==> src/rtl/util_iic_slave.sv <==
// util_iic_slave: I2C target with an 8-bit register pointer and one-clk register read/write strobes.
module util_iic_slave #(
  parameter logic [6:0] SLAVE_ADDR = 7'h50,
  parameter int         FILTER_LEN = 3
) (
  input  logic       clk,
  input  logic       rstn,
  input  logic       scl_i,
  input  logic       sda_i,
  output logic       sda_o,
  output logic       sda_t,
  output logic       reg_wr_en,
  output logic       reg_rd_en,
  output logic [7:0] reg_addr,
  output logic [7:0] reg_wdata,
  input  logic [7:0] reg_rdata,
  output logic       busy
);
  localparam int CW = $clog2(FILTER_LEN + 1);
  localparam logic [CW-1:0] CMAX = CW'(FILTER_LEN - 1);
  typedef enum logic [3:0] {IDLE, ADDR, ADDR_ACK, PTR, PTR_ACK, WDATA, WACK, RDATA, RACK, IGNORE} state_t;
  logic [1:0]         s1_q, s2_q, f_q, p_q;
  logic [1:0][CW-1:0] cnt_q;
  state_t             state_q;
  logic [3:0]         bit_cnt_q;
  logic [7:0]         shift_q, ptr_q, addr_q, wdata_q;
  logic [6:0]         tx_q;
  logic               rw_q, ld_q, sda_t_q, wr_q, rd_q, busy_q;
  logic               scl_rise, scl_fall, start_c, stop_c, byte_done;
  // Bit 0 carries SCL, bit 1 carries SDA through synchroniser and glitch filter.
  always_ff @(posedge clk or negedge rstn) begin
    if (!rstn) begin
      s1_q  <= 2'b11;
      s2_q  <= 2'b11;
      f_q   <= 2'b11;
      p_q   <= 2'b11;
      cnt_q <= '0;
    end else begin
      s1_q <= {sda_i, scl_i};
      s2_q <= s1_q;
      p_q  <= f_q;
      for (int i = 0; i < 2; i++) begin
        if (s2_q[i] == f_q[i]) cnt_q[i] <= '0;
        else if (cnt_q[i] == CMAX) begin
          f_q[i]   <= s2_q[i];
          cnt_q[i] <= '0;
        end else cnt_q[i] <= cnt_q[i] + 1'b1;
      end
    end
  end
  assign scl_rise  = f_q[0] & ~p_q[0];
  assign scl_fall  = ~f_q[0] & p_q[0];
  assign start_c   = f_q[0] & p_q[0] & p_q[1] & ~f_q[1];
  assign stop_c    = f_q[0] & p_q[0] & ~p_q[1] & f_q[1];
  assign byte_done = bit_cnt_q == 4'd8;
  always_ff @(posedge clk or negedge rstn) begin
    if (!rstn) begin
      state_q   <= IDLE;
      bit_cnt_q <= '0;
      shift_q   <= '0;
      tx_q      <= '0;
      ptr_q     <= '0;
      rw_q      <= 1'b0;
      ld_q      <= 1'b0;
      sda_t_q   <= 1'b1;
      wr_q      <= 1'b0;
      rd_q      <= 1'b0;
      addr_q    <= '0;
      wdata_q   <= '0;
      busy_q    <= 1'b0;
    end else begin
      wr_q <= 1'b0;
      rd_q <= 1'b0;
      ld_q <= rd_q;
      if (scl_rise) begin
        shift_q   <= {shift_q[6:0], f_q[1]};
        bit_cnt_q <= bit_cnt_q + 1'b1;
      end
      if (start_c) begin
        state_q   <= ADDR;
        bit_cnt_q <= '0;
        sda_t_q   <= 1'b1;
        busy_q    <= 1'b1;
        ld_q      <= 1'b0;
      end else if (stop_c) begin
        state_q <= IDLE;
        sda_t_q <= 1'b1;
        busy_q  <= 1'b0;
        ld_q    <= 1'b0;
      end else if (ld_q && state_q == RDATA) begin
        // Read data arrives one clk after the strobe; bit 7 goes out immediately.
        tx_q    <= reg_rdata[6:0];
        sda_t_q <= reg_rdata[7];
      end else if (scl_fall) begin
        case (state_q)
          ADDR: if (byte_done) begin
            bit_cnt_q <= '0;
            rw_q      <= shift_q[0];
            if (shift_q[7:1] == SLAVE_ADDR) begin
              sda_t_q <= 1'b0;
              state_q <= ADDR_ACK;
            end else begin
              state_q <= IGNORE;
              busy_q  <= 1'b0;
            end
          end
          ADDR_ACK: begin
            sda_t_q   <= 1'b1;
            bit_cnt_q <= '0;
            state_q   <= rw_q ? RDATA : PTR;
            rd_q      <= rw_q;
            if (rw_q) addr_q <= ptr_q;
          end
          PTR: if (byte_done) begin
            ptr_q     <= shift_q;
            sda_t_q   <= 1'b0;
            bit_cnt_q <= '0;
            state_q   <= PTR_ACK;
          end
          PTR_ACK: begin
            sda_t_q   <= 1'b1;
            bit_cnt_q <= '0;
            state_q   <= WDATA;
          end
          WDATA: if (byte_done) begin
            wr_q      <= 1'b1;
            addr_q    <= ptr_q;
            wdata_q   <= shift_q;
            sda_t_q   <= 1'b0;
            bit_cnt_q <= '0;
            state_q   <= WACK;
          end
          WACK: begin
            sda_t_q   <= 1'b1;
            ptr_q     <= ptr_q + 8'd1;
            bit_cnt_q <= '0;
            state_q   <= WDATA;
          end
          RDATA: if (byte_done) begin
            sda_t_q   <= 1'b1;
            bit_cnt_q <= '0;
            state_q   <= RACK;
          end else begin
            sda_t_q <= tx_q[6];
            tx_q    <= {tx_q[5:0], 1'b1};
          end
          // shift_q[0] holds the master's ACK bit sampled on the preceding rise.
          RACK: if (shift_q[0]) state_q <= IGNORE;
          else begin
            ptr_q     <= ptr_q + 8'd1;
            addr_q    <= ptr_q + 8'd1;
            rd_q      <= 1'b1;
            bit_cnt_q <= '0;
            state_q   <= RDATA;
          end
          default: ;
        endcase
      end
    end
  end
  assign sda_o     = 1'b0;
  assign sda_t     = sda_t_q;
  assign reg_wr_en = wr_q;
  assign reg_rd_en = rd_q;
  assign reg_addr  = addr_q;
  assign reg_wdata = wdata_q;
  assign busy      = busy_q;
endmodule

==> config.mk <==
export PLATFORM = asap7
export DESIGN_NAME = util_iic_slave
export DESIGN_NICKNAME = d
export VERILOG_FILES = /design/src/rtl/util_iic_slave.sv
export SDC_FILE = /design/constraint.sdc
export NUM_CORES = 1
export LEC_CHECK = 0
export BUFFER_PORTS_ARGS = -buffer_cell BUFx4_ASAP7_75t_R
export CAP_MARGIN = 20
export CORE_MARGIN = 1
export CORE_UTILIZATION = 43
export CORNER = BC
export DETAILED_ROUTE_END_ITERATION = 7
export SLEW_MARGIN = 30
export SYNTH_ARGS = -nofsm -noshare
export SYNTH_HDL_FRONTEND = slang
export SYNTH_SLANG_ARGS = --single-unit
==> constraint.sdc <==
# times in ps, capacitances in fF
create_clock -name clk -period 290 [get_ports clk]
set_clock_uncertainty 5 [all_clocks]
set_input_delay 43.5 -clock clk [delete_from_list [all_inputs] [get_ports clk]]
set_output_delay 43.5 -clock clk [all_outputs]
set_load 1 [all_outputs]
==> results of run 1 <==
-- routing by layer --
layer,track usage,part of all wire
M7,0,0
M6,0,0
M5,0.0324,0.035
M4,0.0237,0.074
M3,0.126,0.48
M2,0.163,0.41
-- power by group --
part	total, µW	switching [µW]	internal (µW)	leakage [µW]
Combinational	651	318	333	0.0249
Clock	241	128	113	0.00123
Sequential	535	116	419	0.00730
-- sequential cells by signal (all words and copies together), names as in the netlist --
name       count
reg_addr       8
ld_q           1
f_q            2
s2_q           2
tx_q           7
state_q        4
reg_wr_en      1
busy           1
cnt_q          4
p_q            2
s1_q           2
reg_rd_en      1
ptr_q          8
reg_wdata      8
bit_cnt_q      4
rw_q           1
sda_t          1
shift_q        8
-- cell families after synthesis --
logic type	Yosys count
buffers and inverters	76
xor gates and xnor gates	14
and+or+nand+nor	128
AOI/OAI and AO/OA	92
other	2
DFF	65
-- path summary, 6_finish.rpt --
| check | startpoint | end | slack, ps | cells past startpoint |
|---|---|---|---|---|
| min in group asynchronous | rstn | reg_addr[6] | 10 | 1 |
| min | sda_i | s1_q[1] | 5 | 2 |
| max | state_q[0] | ptr_q[5] | 46 | 7 |
| max in group asynchronous | rstn | f_q[0] | 201 | 1 |
| max reg2reg | state_q[0] | ptr_q[5] | 46 | 7 |
| min reg2reg | s1_q[1] | s2_q[1] | 27 | 1 |
-- cells in the mapped netlist (all sizes together) --
cell type  instances  share of area
AO32               5          0.011
OR5                2         0.0044
AND2              14          0.024
AOI22              1         0.0027
AOI21             11          0.024
AO221              3         0.0082
OAI21              8          0.018
DFFASRHQN         65           0.46
NAND2             31          0.051
OR4                8          0.015
OAI22              2         0.0055
NOR2              20          0.034
AND5               2         0.0044
AOI211             1         0.0033
OR2                6         0.0099
AND4               5         0.0099
XNOR2             11          0.033
OA211             10          0.022
OA21              27          0.052
BUF               22          0.038
AO22               3         0.0082
AND3              21          0.034
OR3               18          0.030
TIELO              1        0.00082
AO21              21          0.036
TIEHI              1        0.00082
NOR3               1         0.0030
XOR2               3         0.0090
INV               54          0.045
-- through the flow --
| stage | setup slack [ps] | cell area [µm²] |
|---|---|---|
| 2_1_floorplan | 73.5 | 56.1 |
| 3_3_place_gp | 53.8 | 60.3 |
| 3_5_place_dp | 49.9 | 60.3 |
| 4_1_cts | 47.4 | 62.1 |
| 5_1_grt | 41.7 | 62.1 |
| 6_report | 46.3 | 62.1 |
-- final cells by class --
cell class | count | share of cell area
clock buffer | 12 | 0.0209
clock inverter | 4 | 0.00517
inverter | 54 | 0.0390
multi-input combinational | 234 | 0.388
sequential | 65 | 0.397
tap | 80 | 0.0376
tie | 66 | 0.0465
timing repair buffer | 42 | 0.0660
-- what timing repair did --
item                                    CTS  global route
hold buffers                              2             0
endpoints found under the setup margin    0             0
endpoints found under the hold margin     2             0
==> results.tsv, run 1 <==
metric	value	unit
regArea	24.6	µm²
firstDrtPassIters	4	
max_stage_delay	72	ps
worst_slew_pin_slew	137	ps
synth_cell_types	40	
yosys_warnings	1	
power.density	23000	nW/µm²
clk_path_buf_depth	2	
finalPower	1430	µW
cp_top_family	simple AND/OR/NAND/NOR gates	
rsz0062_at_grt	no	
antenna_cells	0	
worstPathCellList	AND3x1, NAND2x1, BUFx3, AND2x2, OR4x1, OAI21x1, AO21x2	
track_usage	0.0697	
synthSimpleGateAreaFrac	0.220	
final_cell_mix	DFFASRHQNx1, TIEHIx1, INVx1	
rows	40	
core	120	µm²
synth_compound_area_frac	0.190	
drtIter0Drc	118	
ctsResizeCount	0	
die_area	172	µm²
ys_seq_elements	65	
hold_violations	0	
tritoncts	built	
leakagePower	0.0334	µW
dp_hpwl	659	µm
synth_xor_xnor_area_share	0.0424	
yosysSeqAreaShare	0.463	
dieHeight	13.1	µm
htreeDepth	3	
critPathArrivalTime	273	ps
grt_pass1_vias	3296	
layout.nets	484	
wirelength	931	µm
place.gp.congestion	0.540	
synth_area_per_cell	0.141	µm²
min_path_type	input pin to flip-flop	
final_cells	557	
drive_above_1_share	0.296	
slew_violations	0	
cts_root_buf	BUFx4	
final.setup.tns	0	ps
synth_area	53.3	µm²
relSlewSlack	0.572	
cp-start-kind	flip-flop	
setup_viol	0	
synth_comb_area_leader	simple AND/OR/NAND/NOR gates	
outcome	finished, final reports clean	
start_util	0.446	
crit_fanout	10	
wl_m3	447	µm
fmax	4100	MHz
final_core_util	0.519	
ir_worst_vdd	7770	µV
place_inst	539	
clkSlewWorstSetupHoldPaths	17	ps
cts_made_buffers	9	
cts.sinks	65	
fin_hold_ws	4.53	ps
synthCells	377	
portBuffers	31	
die_w	13.1	µm
synthAdderAreaFrac	0	
via_count	3572	
overflow	0	
cp_slowest_cell	DFFASRHQNx1	
crit_buf_inv	1	
period_share	0.840	
avgViaCountPerCell	6.41	
grt_max_degree	66	
drc	0	
required	319	ps
route.m4.wl	69	µm
multiInputGateArea	24.1	µm²
post-cts-setup-buffers	0	
syn_to_final_growth	16.5	%
ant_nets	0	
min_period	244	ps
clk_latency	48	ps
avgRoutedWirePerCell	1.67	µm
maxCapViolCount	0	
end_kind	flip-flop	
drt-m2-wl	381	µm
critPathKind	flip-flop to flip-flop	
ios	33	
grt_pass1_wl	1560	µm
fill_cells	659	
No activity file was read; power rests on OpenSTA's default activity.
==> run 2, diff against run 1 <==
- clock period: 290 -> 200 ps (I/O delays scaled with it)
==> run 2 against run 1 <==
The flow now finishes with violations (setup timing). First-iteration DRC count shrank 4.2%. Routed wire length up 14%. Sequential power rose by 32%. Non-clock buffer count up 68. Combinational power rose by 100%. Highest routed layer unchanged. Critical endpoint is now reg_addr[1].
==> results.tsv, run 2 (synthesis results as in run 1) <==
metric	value	unit
outcome	finished with violations	
violations	setup timing	
grt_max_degree	41	
cp_slowest_cell	DFFASRHQNx1	
worst_r2r_endpoint	reg_addr[1]	
rsz0062_at_grt	yes	
syn_to_final_growth	31.7	%
final_cell_mix	DFFASRHQNx1, TIEHIx1, BUFx3	
final_cells	627	
r2r_start	state_q[1]	
place.gp.congestion	0.525	
final.setup.tns	-59.8	ps
htreeDepth	3	
required	228	ps
cts_made_buffers	9	
overflow	0	
wl_m3	546	µm
wirelength	1060	µm
clkSlewWorstSetupHoldPaths	17	ps
avgViaCountPerCell	6.22	
drtIter0Drc	113	
final_core_util	0.587	
dp_hpwl	749	µm
die_area	172	µm²
max_stage_delay	43	ps
hold_violations	0	
crit_fanout	7	
worst_slew_pin_slew	126	ps
relSlewSlack	0.605	
route.m4.wl	55	µm
clk_latency	47	ps
startpoint	state_q[1]	
fmax	4870	MHz
avgRoutedWirePerCell	1.69	µm
die_w	13.1	µm
maxCapViolCount	0	
regArea	24.6	µm²
multiInputGateArea	25.3	µm²
finalPower	2400	µW
start_util	0.446	
critPathArrivalTime	234	ps
ant_nets	0	
ir_worst_vdd	13300	µV
antenna_cells	0	
cts.sinks	65	
end_kind	flip-flop	
cp-start-kind	flip-flop	
drive_above_1_share	0.415	
ios	33	
period_share	1.03	
regToRegSetupSlack	-5	ps
slew_violations	0	
rows	40	
track_usage	0.0784	
via_count	3903	
reg2reg_depth	9	
min_path_type	input pin to flip-flop	
tritoncts	built	
highest_layer	M5	
clk_path_buf_depth	2	
fill_cells	631	
leakagePower	0.0433	µW
power.density	34200	nW/µm²
place_inst	588	
firstDrtPassIters	4	
layout_setup_ws	-5.27	ps
cts_root_buf	BUFx4	
grt_pass1_wl	1760	µm
critPathKind	flip-flop to flip-flop	
setup_viol	17	
holdPathStages	3	
min_period	205	ps
min_delay_worst_endpoint	s1_q[1]	
drc	0	
core	120	µm²
path_common_cell	BUFx6f	
drt-m2-wl	427	µm
grt_pass1_vias	3709	
hold_path_startpoint	sda_i	
layout.nets	554	
portBuffers	31	
worstPathCellList	BUFx6f, AND3x4, NAND2x2, BUFx6f, BUFx6f, OR2x2, XNOR2x2, NOR2x1, AO21x1	
dieHeight	13.1	µm
[run 2: cell type report]
type                    instances  share of cell area
multi-input cells             236               0.361
flip-flops and latches         65               0.351
repair buffers                110               0.155
tie cells                      66              0.0411
inverters                      54              0.0347
well taps                      80              0.0332
clock buffers                  12              0.0199
clock inverters                 4             0.00436
[run 2: how the worst max path moves through the flow]
stage	to	cells after the start	slack, ps
floorplan	ptr_q[1]	8	-14
global placement	ptr_q[1]	7	-8
CTS	state_q[1]	7	-4
finish	reg_addr[1]	9	-5
detailed placement	ptr_q[1]	7	-10
global route	reg_addr[1]	9	-9
[run 2: stage by stage]
stage | hold slack [ps] | worst slack (ps) | instance area, µm²
after global placement | 26.3 | -7.55 | 65.2
after floorplan | -0.792 | -14.2 | 56.4
after detailed placement | 26.6 | -9.80 | 65.2
after global routing | 0.580 | -8.56 | 70.2
after CTS | 0.139 | -3.51 | 69.3
final | 4.37 | -5.27 | 70.2
[run 2: worst max-delay path, delay by kind of cell, from the launching register on]
family,cells,cell delay [ps]
compound gates,1,12
xor+xnor,1,25
buf+inv,3,48
flops,1,43
simple gates,4,56
[run 2: what timing repair did]
item                                    in CTS  in global routing
hold buffers                                 5                  1
pin swaps                                   13                  5
endpoints found under the setup margin      28                 38
endpoints found under the hold margin       31                  2
gates resized for setup                     16                  6
setup buffers                                9                  5
gates cloned                                 3                  0
[run 2: power by group]
group / internal, µW / switching [µW] / total (µW)
combinational: 714 / 617 / 1330
clock: 180 / 185 / 365
sequential: 607 / 98.8 / 705
total: 1500 / 902 / 2400
[run 2: layer usage]
layer / track usage / up-vias
M6: 0 / 0
M3: 0.156 / 157
M5: 0.0296 / 0
M4: 0.0179 / 31
M1: - / 1523
M7: 0 / -
M2: 0.180 / 2192
==> run 3, diff against run 2 <==
- CORE_MARGIN: 1 -> 1.5
- CTS_BUF_LIST: default -> BUFx2_ASAP7_75t_R
==> run 3 against run 2 <==
The run still ends with setup timing unresolved. Flip-flop and latch count did not move. Hold slack improved by 3.9 ps. Global-route usage fell by 1.0 points. Power fell by 4.8%. Count of clock-buffer cells in the layout fell by 2. Register-to-register slack barely moved. Sequential share of layout area rose by 0.44 points. Critical path depth fell by 1. Routed wire length rose by 3.6%. Clock power fell by 27%. Critical endpoint is now reg_addr[4]. Largest cell class unchanged. Largest power group unchanged.
==> results.tsv, run 3 (synthesis results as in run 1) <==
metric	value	unit
outcome	finished with violations	
violations	setup timing	
power.density	33000	nW/µm²
required	229	ps
die_area	200	µm²
die_w	14.1	µm
cts_root_buf	BUFx2	
htreeDepth	3	
portBuffers	31	
fmax	4850	MHz
fin_area	69.3	µm²
rows	40	
start_util	0.446	
maxCapViolCount	0	
avgViaCountPerCell	6.31	
relSlewSlack	0.675	
finalPower	2290	µW
min_path_type	input pin to asynchronous set/reset pin	
final.setup.tns	-56.5	ps
grt_max_degree	43	
final_core_util	0.580	
worstPathCellList	BUFx6f, BUFx6f, AND3x1, NAND2x1, AO21x2, BUFx6f, NOR2x1, AO21x1	
drive_above_1_share	0.409	
multiInputGateArea	24.9	µm²
rsz0062_at_grt	yes	
fill_cells	687	
cts_made_buffers	9	
ir_worst_vdd	11700	µV
setup_viol	17	
crit_fanout	8	
track_usage	0.0680	
avgRoutedWirePerCell	1.74	µm
core	120	µm²
cp-start-kind	flip-flop	
via_count	3975	
dp_hpwl	776	µm
clk_path_buf_depth	2	
place.gp.congestion	0.502	
ant_nets	0	
power_frac_clock	0.116	
leakagePower	0.0421	µW
hold_violations	0	
antenna_cells	0	
grt_pass1_vias	3708	
end_kind	flip-flop	
place_inst	587	
tritoncts	built	
combPwrFrac	0.577	
overflow	0	
regToRegSetupSlack	-6	ps
path_common_cell	BUFx6f	
place_area	65.1	µm²
drtIter0Drc	119	
swShare	0.392	
critPathKind	flip-flop to flip-flop	
period_share	1.03	
syn_to_final_growth	30.1	%
wirelength	1100	µm
worst_slew_pin_slew	104	ps
cts.sinks	65	
regArea	24.6	µm²
firstDrtPassIters	3	
layout_setup_ws	-6.10	ps
layout.nets	557	
critPathArrivalTime	235	ps
seqPwrFrac	0.307	
dieHeight	14.1	µm
cp_slowest_cell	DFFASRHQNx1	
grt_pass1_wl	1750	µm
p_switching	896	µW
clk_latency	47	ps
max_stage_delay	53	ps
internal-power	1390	µW
clkSlewWorstSetupHoldPaths	26	ps
final_cell_mix	DFFASRHQNx1, TIEHIx1, BUFx3	
ios	33	
slew_violations	0	
final_cells	630	
drc	0	
min_period	206	ps
==> run 3: cell count changes in the layout (fill, tap and decap cells not counted), sizes merged <==
| cell | previous run | this run |
|---|---|---|
| OR2 | 7 | 6 |
| INV | 58 | 60 |
| BUF | 122 | 124 |
==> run 3: power by group through the flow <==
| stage | registers [µW] | clock network, µW | logic [µW] |
|---|---|---|---|
| 2_1_floorplan | 718 | 0 | 883 |
| 5_1_grt | 712 | 286 | 1370 |
| 6_report | 702 | 265 | 1320 |
| 4_1_cts | 703 | 270 | 1300 |
| 3_3_place_gp | 714 | 0 | 1210 |
| 3_5_place_dp | 716 | 0 | 1210 |
==> run 3: path summary, 6_finish.rpt <==
check	startpoint	end	cells past startpoint
worst max-delay path	state_q[3]	reg_addr[4]	8
worst min-delay path	rstn	reg_addr[4]	3
min in group clk	reg_rdata[0]	tx_q[0]	3
max in group asynchronous	rstn	shift_q[4]	4
worst max register to register	state_q[3]	reg_addr[4]	8
worst min register to register	s1_q[0]	s2_q[0]	1
==> run 3: repair_timing <==
action	in CTS	in global routing
hold buffers	7	2
pin swaps	9	4
hold endpoints to repair	33	2
gates cloned	1	1
gates resized for setup	10	8
setup buffers	13	4
endpoints found under the setup margin	34	35
==> run 3: through the flow <==
stage                     hold slack, ps  worst slack (ps)
after global routing                4.59             -8.14
after detailed placement            26.4             -4.81
final                               8.29             -6.10
after CTS                           1.19             -2.39
after floorplan                   -0.792             -14.2
after global placement              26.0             -3.29
==> run 3: layout make-up <==
class | count | area share
clock buffers | 10 | 0.0105
clock inverters | 6 | 0.00589
inverters | 54 | 0.0353
multi-input cells | 235 | 0.359
flip-flops and latches | 65 | 0.355
well taps | 80 | 0.0337
tie cells | 66 | 0.0416
repair buffers | 114 | 0.159
==> run 3: critical path: cells and delay by family, from the launching register on <==
kind	cells	cell delay [ps]
DFF	1	53
AOI/OAI and AO/OA	2	34
buffers and inverters	3	48
and+or+nand+nor	3	49
==> run 3: layer usage <==
metal / global-route usage / up-vias / wire [µm]
M1: - / 1527 / -
M2: 0.152 / 2239 / 438
M3: 0.141 / 180 / 566
M4: 0.0206 / 29 / 71
M5: 0.0171 / 0 / 22
M6: 0 / 0 / 0
M7: 0 / - / 0
